===== src/rtl/alu_op_sequencer.sv =====
// Command sequencer that drives an external 8-bit ALU and runs multi-cycle shifts
// itself, returning each result over a valid/ready response channel.
module alu_op_sequencer (
  input  logic       clock,
  input  logic       clear,
  input  logic       cmd_valid,
  output logic       cmd_ready,
  input  logic [2:0] cmd_op,
  input  logic [7:0] cmd_a,
  input  logic [7:0] cmd_b,
  output logic [2:0] alu_sel,
  output logic [7:0] alu_a,
  output logic [7:0] alu_b,
  input  logic [7:0] alu_out,
  input  logic       alu_ovf,
  output logic       rsp_valid,
  input  logic       rsp_ready,
  output logic [7:0] rsp_data,
  output logic       rsp_ovf,
  output logic       busy
);

  typedef enum logic [1:0] {S_IDLE, S_ALU, S_SHIFT, S_RESP} state_t;

  state_t     state_q, state_d;
  logic [2:0] alu_sel_q, alu_sel_d;
  logic [7:0] alu_a_q, alu_a_d;
  logic [7:0] alu_b_q, alu_b_d;
  logic [7:0] shreg_q, shreg_d;
  logic [2:0] count_q, count_d;
  logic       sticky_q, sticky_d;
  logic       dir_right_q, dir_right_d;
  logic [7:0] rsp_data_q, rsp_data_d;
  logic       rsp_ovf_q, rsp_ovf_d;

  always_ff @(posedge clock or posedge clear) begin
    if (clear) begin
      state_q     <= S_IDLE;
      alu_sel_q   <= '0;
      alu_a_q     <= '0;
      alu_b_q     <= '0;
      shreg_q     <= '0;
      count_q     <= '0;
      sticky_q    <= 1'b0;
      dir_right_q <= 1'b0;
      rsp_data_q  <= '0;
      rsp_ovf_q   <= 1'b0;
    end else begin
      state_q     <= state_d;
      alu_sel_q   <= alu_sel_d;
      alu_a_q     <= alu_a_d;
      alu_b_q     <= alu_b_d;
      shreg_q     <= shreg_d;
      count_q     <= count_d;
      sticky_q    <= sticky_d;
      dir_right_q <= dir_right_d;
      rsp_data_q  <= rsp_data_d;
      rsp_ovf_q   <= rsp_ovf_d;
    end
  end

  always_comb begin
    state_d     = state_q;
    alu_sel_d   = alu_sel_q;
    alu_a_d     = alu_a_q;
    alu_b_d     = alu_b_q;
    shreg_d     = shreg_q;
    count_d     = count_q;
    sticky_d    = sticky_q;
    dir_right_d = dir_right_q;
    rsp_data_d  = rsp_data_q;
    rsp_ovf_d   = rsp_ovf_q;
    case (state_q)
      S_IDLE: begin
        if (cmd_valid) begin
          // Shifts are handled locally; the ALU operand registers keep their last values.
          if (cmd_op[2:1] == 2'b11) begin
            shreg_d     = cmd_a;
            count_d     = cmd_b[2:0];
            sticky_d    = 1'b0;
            dir_right_d = cmd_op[0];
            state_d     = S_SHIFT;
          end else begin
            alu_sel_d = cmd_op;
            alu_a_d   = cmd_a;
            alu_b_d   = cmd_b;
            state_d   = S_ALU;
          end
        end
      end
      S_ALU: begin
        rsp_data_d = alu_out;
        rsp_ovf_d  = (alu_sel_q == 3'b000) ? alu_ovf : 1'b0;
        state_d    = S_RESP;
      end
      S_SHIFT: begin
        if (count_q == 3'd0) begin
          rsp_data_d = shreg_q;
          rsp_ovf_d  = sticky_q;
          state_d    = S_RESP;
        end else begin
          if (dir_right_q) begin
            shreg_d = {1'b0, shreg_q[7:1]};
          end else begin
            shreg_d  = {shreg_q[6:0], 1'b0};
            sticky_d = sticky_q | shreg_q[7];
          end
          count_d = count_q - 3'd1;
        end
      end
      S_RESP: begin
        if (rsp_ready) state_d = S_IDLE;
      end
      default: state_d = S_IDLE;
    endcase
  end

  assign cmd_ready = (state_q == S_IDLE);
  assign busy      = (state_q != S_IDLE);
  assign rsp_valid = (state_q == S_RESP);
  assign alu_sel   = alu_sel_q;
  assign alu_a     = alu_a_q;
  assign alu_b     = alu_b_q;
  assign rsp_data  = rsp_data_q;
  assign rsp_ovf   = rsp_ovf_q;

endmodule


===== config.mk =====
export PLATFORM = ihp-sg13g2
export DESIGN_NAME = alu_op_sequencer
export DESIGN_NICKNAME = d
export VERILOG_FILES = /design/src/rtl/alu_op_sequencer.sv
export SDC_FILE = /design/constraint.sdc
export NUM_CORES = 1
export LEC_CHECK = 0
export BUFFER_PORTS_ARGS = -buffer_cell sg13g2_buf_4
export CAP_MARGIN = 10
export CORE_AREA = 18 18 119 122
export DETAILED_ROUTE_END_ITERATION = 6
export DIE_AREA = 0 0 137 140
export HOLD_SLACK_MARGIN = 0.1
export SYNTH_ARGS = -nofsm -noshare
export SYNTH_HDL_FRONTEND = slang
export SYNTH_SLANG_ARGS = --single-unit

===== constraint.sdc =====
create_clock -name clock -period 3.1 [get_ports clock]
set_clock_uncertainty 0.2 [all_clocks]
set_input_delay 0.465 -clock clock [delete_from_list [all_inputs] [get_ports clock]]
set_output_delay 0.465 -clock clock [all_outputs]
set_load 0.005 [all_outputs]

==> flow_summary_export.csv, run 1 <==
group,metric,value,unit
run_status,outcome,"finished clean",
synthesis,synth_comb_area_leader,"multiplexers",
global_routing,groute.layer.metal4.usage,0,%
placement,place_worst_setup_slack,1.36,ns
global_routing,via_count_of_the_first_global_routing_pass,1583,
routing,detail_route.drc_violations,0,
routing,first_iter_violations,56,
min_path,min_path_type,"flop to flop",
placement,place.detailed.hpwl,5.26,mm
layout,drive_above_1_share,28.7,%
worst_setup_path,crit_path_max_fanout,8,
layout,area_taken_by_multi_input_logic_gates,1450,um2
placement,postPlaceCellArea,4610,um2
layout,area_growth_syn_to_layout,27.9,%
clocking,clk_path_buf_depth,2,
synthesis,synth_xor_area_share,0,%
pwr,pwr_total,2.20,mW
global_routing,number_of_antenna_violations_at_the_first_check_in_global_routing,0,
synthesis,syn_area_per_cell,21.3,um2
clocking,clkSinkCount,43,
routing,viasPerCell,5.34,
timing,maximum_clock_rate,637,MHz
floorplan,die_y,140,um
timing,total_count_of_hold_check_failures_in_the_final_report,0,
worst_setup_path,worstSetupStartpointType,"flop",
worst_setup_path,worst_ep_required_time,3.02,ns
layout,insertedDiodeCount,0,
clocking,ctsHtreeMaxLevel,3,
synthesis,cell_variety_after_synth,24,
layout,register_area,2110,um2
clocking,clk_pin_slew_worst_paths,0.04,ns
timing,setup_tns,0,ns
routing,ant_nets,0,
synthesis,netlist_area,3730,um2
synthesis,synth_sequential_area_ratio,56.5,%
global_routing,grt-ovfl-total,0,
global_routing,grt_first_pass_wirelength,9.98,mm
timing,finalSetupViolations,0,
synthesis,synth_common_cells,"sg13g2_mux2_1 (44), sg13g2_dfrbpq_1 (43), sg13g2_o21ai_1 (15)",
clocking,clock_tree.root_cell,"sg13g2_buf_4",
floorplan,floorplan.tapcells,0,
global_routing,groute.layer.metal3.usage,8.25,%
routing,routed_wire_length_per_instance,24.6,um
synthesis,syn_nets,207,
floorplan,core_area,10200,um2
clocking,tritoncts.num_buffers,9,
clocking,cts_hold_repair.buffers,0,
global_routing,largest_net_degree_at_the_start_of_global_routing,9,
clocking,cts_post_setup_buffers_inserted,0,
floorplan,die-area,19200,um2
layout,fill_cells,612,
pwr,vdd_ir_drop_max,0.00486,V
synthesis,netlist_instances,175,
synthesis,synth.yosys.warnings,1,
worst_setup_path,signal_arrival_time_at_the_worst_endpoint,1.48,ns
pwr,static-leakage-power,373,nW
synthesis,yosysTopAreaCell,"sg13g2_dfrbpq_1",
synthesis,synth_compound_gate_area_share,6.86,%
pwr,power.density,462,nW/um2
synthesis,most_frequently_used_flop_master_after_synthesis,"sg13g2_dfrbpq_1",
clocking,cts_resized,0,
synthesis,synth.most_common_cell,"sg13g2_mux2_1",
floorplan,die_width,137,um
placement,port_buffers,62,
synthesis,synth_simple_gate_area_share,10.5,%
clocking,clock_latency,0.23,ns
layout,layout.nets,287,
synthesis,synth_top_cells_by_area,"sg13g2_dfrbpq_1 (56%), sg13g2_mux2_1 (21%), sg13g2_o21ai_1 (3.6%)",
floorplan,start_util,36.4,%
routing,drtPass1Iterations,4,
timing,post-route-min-period,1.57,ns
worst_setup_path,timing_worst_setup_path_type,"flop to flop",
synthesis,ys_ff_latch,43,
routing,num_vias,1377,
timing,rsz0062_at_grt,"false",
worst_setup_path,worst_setup_path_end_kind,"flop",
clocking,cts_tree,"done",
timing,timing.slew.headroom,89.6,%
timing,worst_setup_margin,1.53,ns
layout,post_layout_inst_area,4770,um2
layout,layout.core_utilization,46.6,%
global_routing,groute.usage.overall,4.81,%
global_routing,gr_metal2_demand_resource,11.4,%
global_routing,grt_most_used_layer,"Metal2",
placement,final_replace_weighted_congestion,0.513,
floorplan,floorplan.rows,27,
synthesis,synth_top_cell_area_share,56.5,%
floorplan,ioPinCount,63,
timing,drv_fanout,0,
run,maximum_capacitance_violations,0,
synthesis,synth_mux_area_share,21.4,%
timing,worst-slew-pin-transition,0.260,ns
routing,routed_wl,6.34,mm
timing,post-route-period-util,50.6,%
timing,slew_violations,0,
## flip-flops by register name, summed over array words and instances (netlist names)
name and count:
count_q 3, rsp_data 8, shreg_q 8, state_q 2, sticky_q 1, dir_right_q 1
alu_a 8, rsp_ovf 1, alu_b 8, alu_sel 3
## report_power, final
part | switching (mW) | total (mW) | internal (mW)
Combinational | 0.247 | 0.741 | 0.495
Clock | 0.120 | 0.232 | 0.111
Sequential | 0.116 | 1.23 | 1.11
Total | 0.483 | 2.20 | 1.72
## cell type report
class / count / area share [%]
clock buffer: 9 / 2.74
clock inverter: 5 / 0.571
inverter: 8 / 0.913
multi-input combinational: 115 / 30.3
sequential: 43 / 44.2
timing repair buffer: 78 / 21.3
## kinds of logic (layout without fill, tap and decap cells)
family / count (synthesis) / count (layout)
multiplexers: 44 / 44
flip-flops: 43 / 43
AO/OA/AOI/OAI: 27 / 27
AND/OR/NAND/NOR: 44 / 44
buffers and inverters: 17 / 100
## path summary, 6_finish.rpt
path,from,endpoint,slack (ns),cells after the start
max,state_q[0]$_DFFE_PP0P_,alu_b[6]$_DFFE_PP0P_,1.53,5
max in group asynchronous,clear,state_q[1]$_DFFE_PP0P_,1.65,5
max reg2reg,state_q[0]$_DFFE_PP0P_,alu_b[6]$_DFFE_PP0P_,1.53,5
min in group asynchronous,clear,alu_b[5]$_DFFE_PP0P_,0.39,2
min reg2reg,alu_b[1]$_DFFE_PP0P_,alu_b[1]$_DFFE_PP0P_,0.1,2
min,alu_b[1]$_DFFE_PP0P_,alu_b[1]$_DFFE_PP0P_,0.1,2
## critical path, cell delays in order (launching register included)
cell and delay [ns]:
sg13g2_dfrbpq_1 0.23, sg13g2_nor2_2 0.15, sg13g2_nand3_1 0.28, sg13g2_buf_1 0.22, sg13g2_buf_1 0.21, sg13g2_mux2_1 0.17
## layer usage
layer   part of all wire [%]  up-vias  wire, um
Metal1                     -      803         -
Metal2                    50      557      3140
Metal3                    49       17      3130
Metal4                  0.96        0        61
Metal5                     0        -         0
## metrics by stage
| step | std cells | hold WS [ns] |
|---|---|---|
| floorplan | 175 | 0.0702 |
| global placement | 244 | 0.0804 |
| detailed placement | 244 | 0.0895 |
| CTS | 258 | 0.101 |
| global route | 258 | 0.125 |
| finish | 258 | 0.0974 |
## layout by cell type (no fill, tap or decap), drive strengths merged
cell type  Yosys  layout
a22oi          2       2
nand3          2       2
nor4           2       2
nor2b          9       9
nor3           4       4
and2           4       4
buf            9      87
mux2          44      44
dfrbpq        43      43
nand2b         5       5
or2            1       1
nor2           4       4
o21ai         15      15
a21oi          8       8
or3            1       1
nand2         12      12
inv            8      13
a21o           2       2
Power figures use the tool's default switching activity.
==> run 2: changes to the inputs <==
ABC_AREA = 1   (was default)
clock period = 1.3 ns   (was 3.1 ns; I/O delays follow)
==> flow_summary_export.csv, run 2 <==
group,metric,value,unit
placement,dp_cells,297,
global_routing,groute.usage.overall,5.66,%
worst_setup_path,r2r_start,"state_q[1]$_DFFE_PP0P_",
layout,area_growth_syn_to_layout,46.9,%
timing,total_count_of_hold_check_failures_in_the_final_report,0,
pwr,vdd_ir_drop_max,0.0184,V
routing,first_iter_violations,73,
floorplan,core_area,10200,um2
routing,ant_nets,0,
layout,final_common_cell,"sg13g2_buf_4",
layout,instances_no_fill,348,
global_routing,largest_net_degree_at_the_start_of_global_routing,9,
floorplan,floorplan.rows,27,
synthesis,netlist_area,3740,um2
synthesis,synth_comb_area_leader,"simple AND/OR/NAND/NOR gates",
pwr,netSwitchingPower,1.50,mW
pwr,power.clock.fraction,10.3,%
synthesis,synth_common_cells,"sg13g2_nand2_1 (52), sg13g2_dfrbpq_1 (43), sg13g2_o21ai_1 (29)",
synthesis,cell_variety_after_synth,21,
worst_setup_path,timing_worst_setup_path_type,"input pin to flop",
min_path,min_path_type,"flop to flop",
routing,routed_wire_length_per_instance,22.3,um
synthesis,syn_nets,252,
clocking,ctsHtreeMaxLevel,3,
pwr,static-leakage-power,337,nW
synthesis,synth_sequential_area_ratio,56.3,%
clocking,clk_path_buf_depth,2,
placement,final_replace_weighted_congestion,0.502,
worst_setup_path,worst_setup_path_end_kind,"flop",
timing,slew_violations,0,
clocking,clk_pin_slew_worst_paths,0.04,ns
routing,viasPerCell,5.22,
layout,area_taken_by_multi_input_logic_gates,1450,um2
layout,insertedDiodeCount,0,
layout,layout.nets,377,
layout,fill_cells,592,
pwr,power.sequential.fraction,53.2,%
clocking,tritoncts.num_buffers,9,
synthesis,netlist_instances,220,
worst_setup_path,worstSetupStartpointType,"input pin",
clocking,clkSinkCount,43,
worst_setup_path,r2r_cells,5,
timing,worst-slew-pin-transition,0.214,ns
layout,register_area,2110,um2
timing,drv_fanout,0,
pwr,power.density,1020,nW/um2
pwr,power_share_of_the_combinational_group,36.5,%
synthesis,yosysTopAreaCell,"sg13g2_dfrbpq_1",
layout,layout.core_utilization,53.7,%
placement,place.detailed.hpwl,5.95,mm
pwr,sw_frac_of_total,26.8,%
placement,postPlaceCellArea,4760,um2
global_routing,number_of_antenna_violations_at_the_first_check_in_global_routing,0,
global_routing,via_count_of_the_first_global_routing_pass,1873,
clocking,cts_tree,"done",
min_path,hold_start,"rsp_data[1]$_DFFE_PP0P_",
layout,drive_above_1_share,26.1,%
synthesis,synth.most_common_cell,"sg13g2_nand2_1",
run,maximum_capacitance_violations,0,
timing,post-route-period-util,95.9,%
worst_setup_path,crit-reg2reg-capture,"alu_a[4]$_DFFE_PP0P_",
synthesis,synth_mux_area_share,8.25,%
placement,port_buffers,62,
worst_setup_path,crit_path_max_fanout,7,
floorplan,start_util,36.5,%
run_status,outcome,"finished clean",
routing,detail_route.drc_violations,0,
synthesis,synth_top_cells_by_area,"sg13g2_dfrbpq_1 (56%), sg13g2_nand2_1 (10%), sg13g2_mux2_1 (8.2%)",
global_routing,grt-ovfl-total,0,
global_routing,grt_first_pass_wirelength,11.9,mm
worst_setup_path,r2r_slack,0.09,ns
min_path,holdPathStages,2,
timing,rsz0062_at_grt,"false",
synthesis,synth.yosys.warnings,1,
synthesis,ys_ff_latch,43,
routing,drtPass1Iterations,4,
synthesis,synth_top_cell_area_share,56.3,%
layout,layout_common_cells,"sg13g2_buf_4 (73), sg13g2_nand2_1 (52), sg13g2_dfrbpq_1 (43)",
min_path,worst_hold_path.endpoint,"rsp_data[1]$_DFFE_PP0P_",
synthesis,synth_simple_gate_area_share,19.0,%
synthesis,most_frequently_used_flop_master_after_synthesis,"sg13g2_dfrbpq_1",
routing,num_vias,1815,
floorplan,die_y,140,um
floorplan,ioPinCount,63,
timing,setup_tns,0,ns
floorplan,die-area,19200,um2
timing,maximum_clock_rate,802,MHz
floorplan,die_width,137,um
pwr,power_report.internal_total,4.09,mW
routing,routed_wl,7.76,mm
floorplan,floorplan.tapcells,0,
worst_setup_path,worst_ep_required_time,1.21,ns
synthesis,syn_area_per_cell,17.0,um2
synthesis,synth_compound_gate_area_share,11.2,%
timing,post-route-min-period,1.25,ns
timing,timing.slew.headroom,91.5,%
synthesis,synth_xor_area_share,0.388,%
clocking,clock_latency,0.24,ns
worst_setup_path,signal_arrival_time_at_the_worst_endpoint,1.15,ns
clocking,clock_tree.root_cell,"sg13g2_buf_4",
layout,post_layout_inst_area,5490,um2
timing,finalSetupViolations,0,
-- run 2: cell types whose count changed after synthesis, sizes merged, moves of 4 or more --
cell | previous run | this run
inv | 8 | 14
a21oi | 8 | 16
nand2 | 12 | 56
nor3 | 4 | 0
and2 | 4 | 0
o21ai | 15 | 29
mux2 | 44 | 17
nor2 | 4 | 18
-- run 2: worst max-delay path by stage --
| stage | to | start | slack, ns |
|---|---|---|---|
| after floorplan | count_q[0]$_DFFE_PP0P_ | state_q[1]$_DFFE_PP0P_ | 0.24 |
| after global placement | shreg_q[0]$_DFFE_PP0P_ | cmd_op[2] | 0.11 |
| after detailed placement | shreg_q[0]$_DFFE_PP0P_ | cmd_op[2] | 0.09 |
| after CTS | alu_a[5]$_DFFE_PP0P_ | cmd_valid | 0.04 |
| after global routing | alu_b[3]$_DFFE_PP0P_ | state_q[1]$_DFFE_PP0P_ | 0.001 |
| final | shreg_q[0]$_DFFE_PP0P_ | cmd_valid | 0.05 |
-- run 2: layout make-up --
cell class | count | area share [%]
sequential | 43 | 38.3
clock inverter | 5 | 0.495
inverter | 14 | 1.49
timing repair buffer | 123 | 30.9
multi-input combinational | 154 | 26.4
clock buffer | 9 | 2.38
-- run 2: power by group through the flow --
| stage | logic (mW) | clock network [mW] | registers, mW |
|---|---|---|---|
| after CTS | 2.04 | 0.593 | 2.98 |
| after detailed placement | 1.94 | 0 | 3.01 |
| final | 2.04 | 0.576 | 2.98 |
| after global placement | 1.93 | 0 | 2.99 |
| after floorplan | 1.10 | 0 | 2.92 |
| after global routing | 2.25 | 0.645 | 3.04 |
-- run 2: routing by layer --
metal | share of wire [%] | track usage, % | wire, um | up-vias
Metal1 | - | - | - | 1019
Metal2 | 54 | 14.3 | 4160 | 780
Metal3 | 45 | 9.05 | 3530 | 16
Metal4 | 0.88 | 0 | 68 | 0
Metal5 | 0 | 0 | 0 | -
-- run 2: critical path: stages --
cell and delay (ns):
sg13g2_dlygate4sd3_1 0.36, sg13g2_buf_4 0.08, sg13g2_nand2b_1 0.15, sg13g2_nand2_2 0.13, sg13g2_buf_1 0.13, sg13g2_nand2_1 0.07, sg13g2_o21ai_1 0.04
-- run 2: cell families (layout without fill, tap and decap cells) --
logic type / Yosys count / in the layout
compound gates: 46 / 46
xor+xnor: 1 / 1
buf+inv: 23 / 151
flops: 43 / 43
mux: 17 / 17
simple gates: 90 / 90
-- run 2: stage by stage --
step	setup WS [ns]	hold slack [ns]	power (mW)
2_1_floorplan	0.243	0.0658	4.02
3_3_place_gp	0.111	0.0771	4.92
3_5_place_dp	0.0853	0.0788	4.95
4_1_cts	0.0440	0.101	5.62
5_1_grt	0.00129	0.113	5.93
6_report	0.0527	0.0958	5.59
-- run 2: what timing repair did --
action,CTS,global route
hold endpoints to repair,47,0
hold buffers,34,0
gates resized for setup,0,2
endpoints found under the setup margin,0,16
setup buffers,0,3
==> run 3: changes to the inputs <==
ABC_AREA = default   (was 1)
TNS_END_PERCENT = 1   (was default)
==> flow_summary_export.csv, run 3 (synthesis results as in run 1) <==
group,metric,value,unit
timing,finalSetupViolations,0,
placement,port_buffers,62,
min_path,hold_start,"alu_sel[2]$_DFFE_PP0P_",
worst_setup_path,kind_of_cell_adding_the_most_delay_to_the_critical_path,"buffers and inverters",
global_routing,via_count_of_the_first_global_routing_pass,1763,
min_path,min_path_type,"flop to flop",
layout,final_common_cell,"sg13g2_buf_4",
timing,total_count_of_hold_check_failures_in_the_final_report,0,
pwr,vdd_ir_drop_max,0.00607,V
routing,routed_wl,6.96,mm
worst_setup_path,critical_path_buf_inv_count,4,
pwr,static-leakage-power,345,nW
clocking,clk_path_buf_depth,2,
timing,worst-slew-pin-transition,0.228,ns
worst_setup_path,crit-reg2reg-capture,"shreg_q[5]$_DFFE_PP0P_",
timing,worst_setup_margin,0.0548,ns
layout,area_growth_syn_to_layout,45.3,%
worst_setup_path,critical_path.slowest_cell,"sg13g2_dlygate4sd3_1",
clocking,cts_post_setup_buffers_inserted,0,
timing,slew_violations,0,
clocking,clock_latency,0.23,ns
routing,viasPerCell,5.19,
layout,insertedDiodeCount,0,
timing,setup_tns,0,ns
worst_setup_path,crit_path_max_fanout,5,
floorplan,ioPinCount,63,
worst_setup_path,timing_worst_setup_path_type,"input pin to flop",
global_routing,grt-ovfl-total,0,
floorplan,die-area,19200,um2
clocking,clk_pin_slew_worst_paths,0.04,ns
pwr,power.density,1010,nW/um2
floorplan,start_util,36.4,%
floorplan,core_area,10200,um2
worst_setup_path,worst_ep_required_time,1.21,ns
placement,place_worst_setup_slack,0.0220,ns
layout,drive_above_1_share,28.6,%
timing,post-route-period-util,95.8,%
worst_setup_path,r2r_cells,4,
worst_setup_path,worstSetupStartpointType,"input pin",
clocking,ctsHtreeMaxLevel,3,
worst_setup_path,r2r_start,"state_q[1]$_DFFE_PP0P_",
timing,rsz0062_at_grt,"false",
global_routing,grt_first_pass_wirelength,11.0,mm
placement,place.detailed.hpwl,5.31,mm
worst_setup_path,worst_setup_path_end_kind,"flop",
layout,layout.nets,326,
global_routing,groute.usage.overall,5.22,%
run_status,outcome,"finished clean",
clocking,cts_tree,"done",
worst_setup_path,cell_repeated_most_along_the_worst_path,"sg13g2_buf_4",
timing,timing.slew.headroom,90.9,%
worst_setup_path,startpoint,"cmd_op[2]",
routing,first_iter_violations,100,
routing,routed_wire_length_per_instance,23.4,um
timing,drv_fanout,0,
global_routing,number_of_antenna_violations_at_the_first_check_in_global_routing,0,
run,maximum_capacitance_violations,0,
min_path,holdPathStages,2,
floorplan,floorplan.rows,27,
placement,final_replace_weighted_congestion,0.516,
timing,post-route-min-period,1.25,ns
clocking,tritoncts.num_buffers,9,
worst_setup_path,critical_path.max_stage_delay,0.37,ns
worst_setup_path,r2r_slack,0.08,ns
floorplan,die_y,140,um
worst_setup_path,signal_arrival_time_at_the_worst_endpoint,1.16,ns
timing,maximum_clock_rate,803,MHz
routing,ant_nets,0,
clocking,clkSinkCount,43,
min_path,worst_hold_path.endpoint,"alu_sel[2]$_DFFE_PP0P_",
routing,num_vias,1542,
global_routing,largest_net_degree_at_the_start_of_global_routing,9,
routing,detail_route.drc_violations,0,
floorplan,die_width,137,um
floorplan,floorplan.tapcells,0,
worst_setup_path,cp_cell_sequence,"buf_4 > dlygate4sd3_1 > nand2_1 > nand3_1 > buf_4 > buf_2 > mux2_1",
layout,layout_common_cells,"sg13g2_buf_4 (73), sg13g2_mux2_1 (44), sg13g2_dfrbpq_1 (43)",
routing,drtPass1Iterations,4,
clocking,clock_tree.root_cell,"sg13g2_buf_4",
[run 3: cell count changes in the layout (fill, tap and decap cells not counted), sizes merged, moves of 4 or more]
cell / change
a21oi: -8
and2: +4
buf: -4
inv: -6
mux2: +27
nand2: -44
nor2: -14
nor3: +4
o21ai: -14
[run 3: worst max-delay path by stage]
stage               cells after the start  slack, ns                      end
finish                                  7       0.05     alu_b[7]$_DFFE_PP0P_
global route                            4       0.01   shreg_q[1]$_DFFE_PP0P_
CTS                                     7       0.02     alu_a[1]$_DFFE_PP0P_
detailed placement                      5       0.02   shreg_q[5]$_DFFE_PP0P_
global placement                        5       0.04   shreg_q[3]$_DFFE_PP0P_
floorplan                               5       0.17  rsp_data[7]$_DFFE_PP0P_
[run 3: where the power goes]
group	switching, mW	internal, mW
clock	0.289	0.266
sequential	0.266	2.65
combinational	0.645	1.35
total	1.20	4.26
[run 3: through the flow]
stage	utilization, %	total power [mW]	hold WS, ns	instance area, um2	cells
finish	52.9	5.47	0.106	5420	297
global route	52.9	5.78	0.131	5420	297
CTS	52.8	5.51	0.107	5410	297
detailed placement	46.2	4.86	0.0907	4730	251
global placement	46.2	4.84	0.0835	4730	251
floorplan	-	4.04	0.0702	3730	175
[run 3: repair_timing]
action	4_1_cts	5_1_grt
hold buffers	32	0
resized for setup	0	2
endpoints found under the setup margin	0	8
endpoints found under the hold margin	42	0
[run 3: worst reg2reg max path: stages, from the launching register on]
cell and delay [ns]:
sg13g2_dfrbpq_1 0.22, sg13g2_nor2_2 0.11, sg13g2_nor2b_2 0.15, sg13g2_or2_1 0.23
sg13g2_mux2_1 0.21
[run 3: area by class of cell]
| class | count | area, um2 |
|---|---|---|
| inverters | 8 | 45.4 |
| flip-flops and latches | 43 | 2110 |
| clock inverters | 5 | 27.2 |
| clock buffers | 9 | 131 |
| repair buffers | 117 | 1660 |
| fillers | 579 | 4820 |
| multi-input cells | 115 | 1450 |
[run 3: routing by layer]
metal	track usage [%]	wire length [um]	share of wire, %
Metal2	12.9	3650	52
Metal3	8.52	3210	46
Metal4	0.0989	107	1.5
Metal5	0	0	0
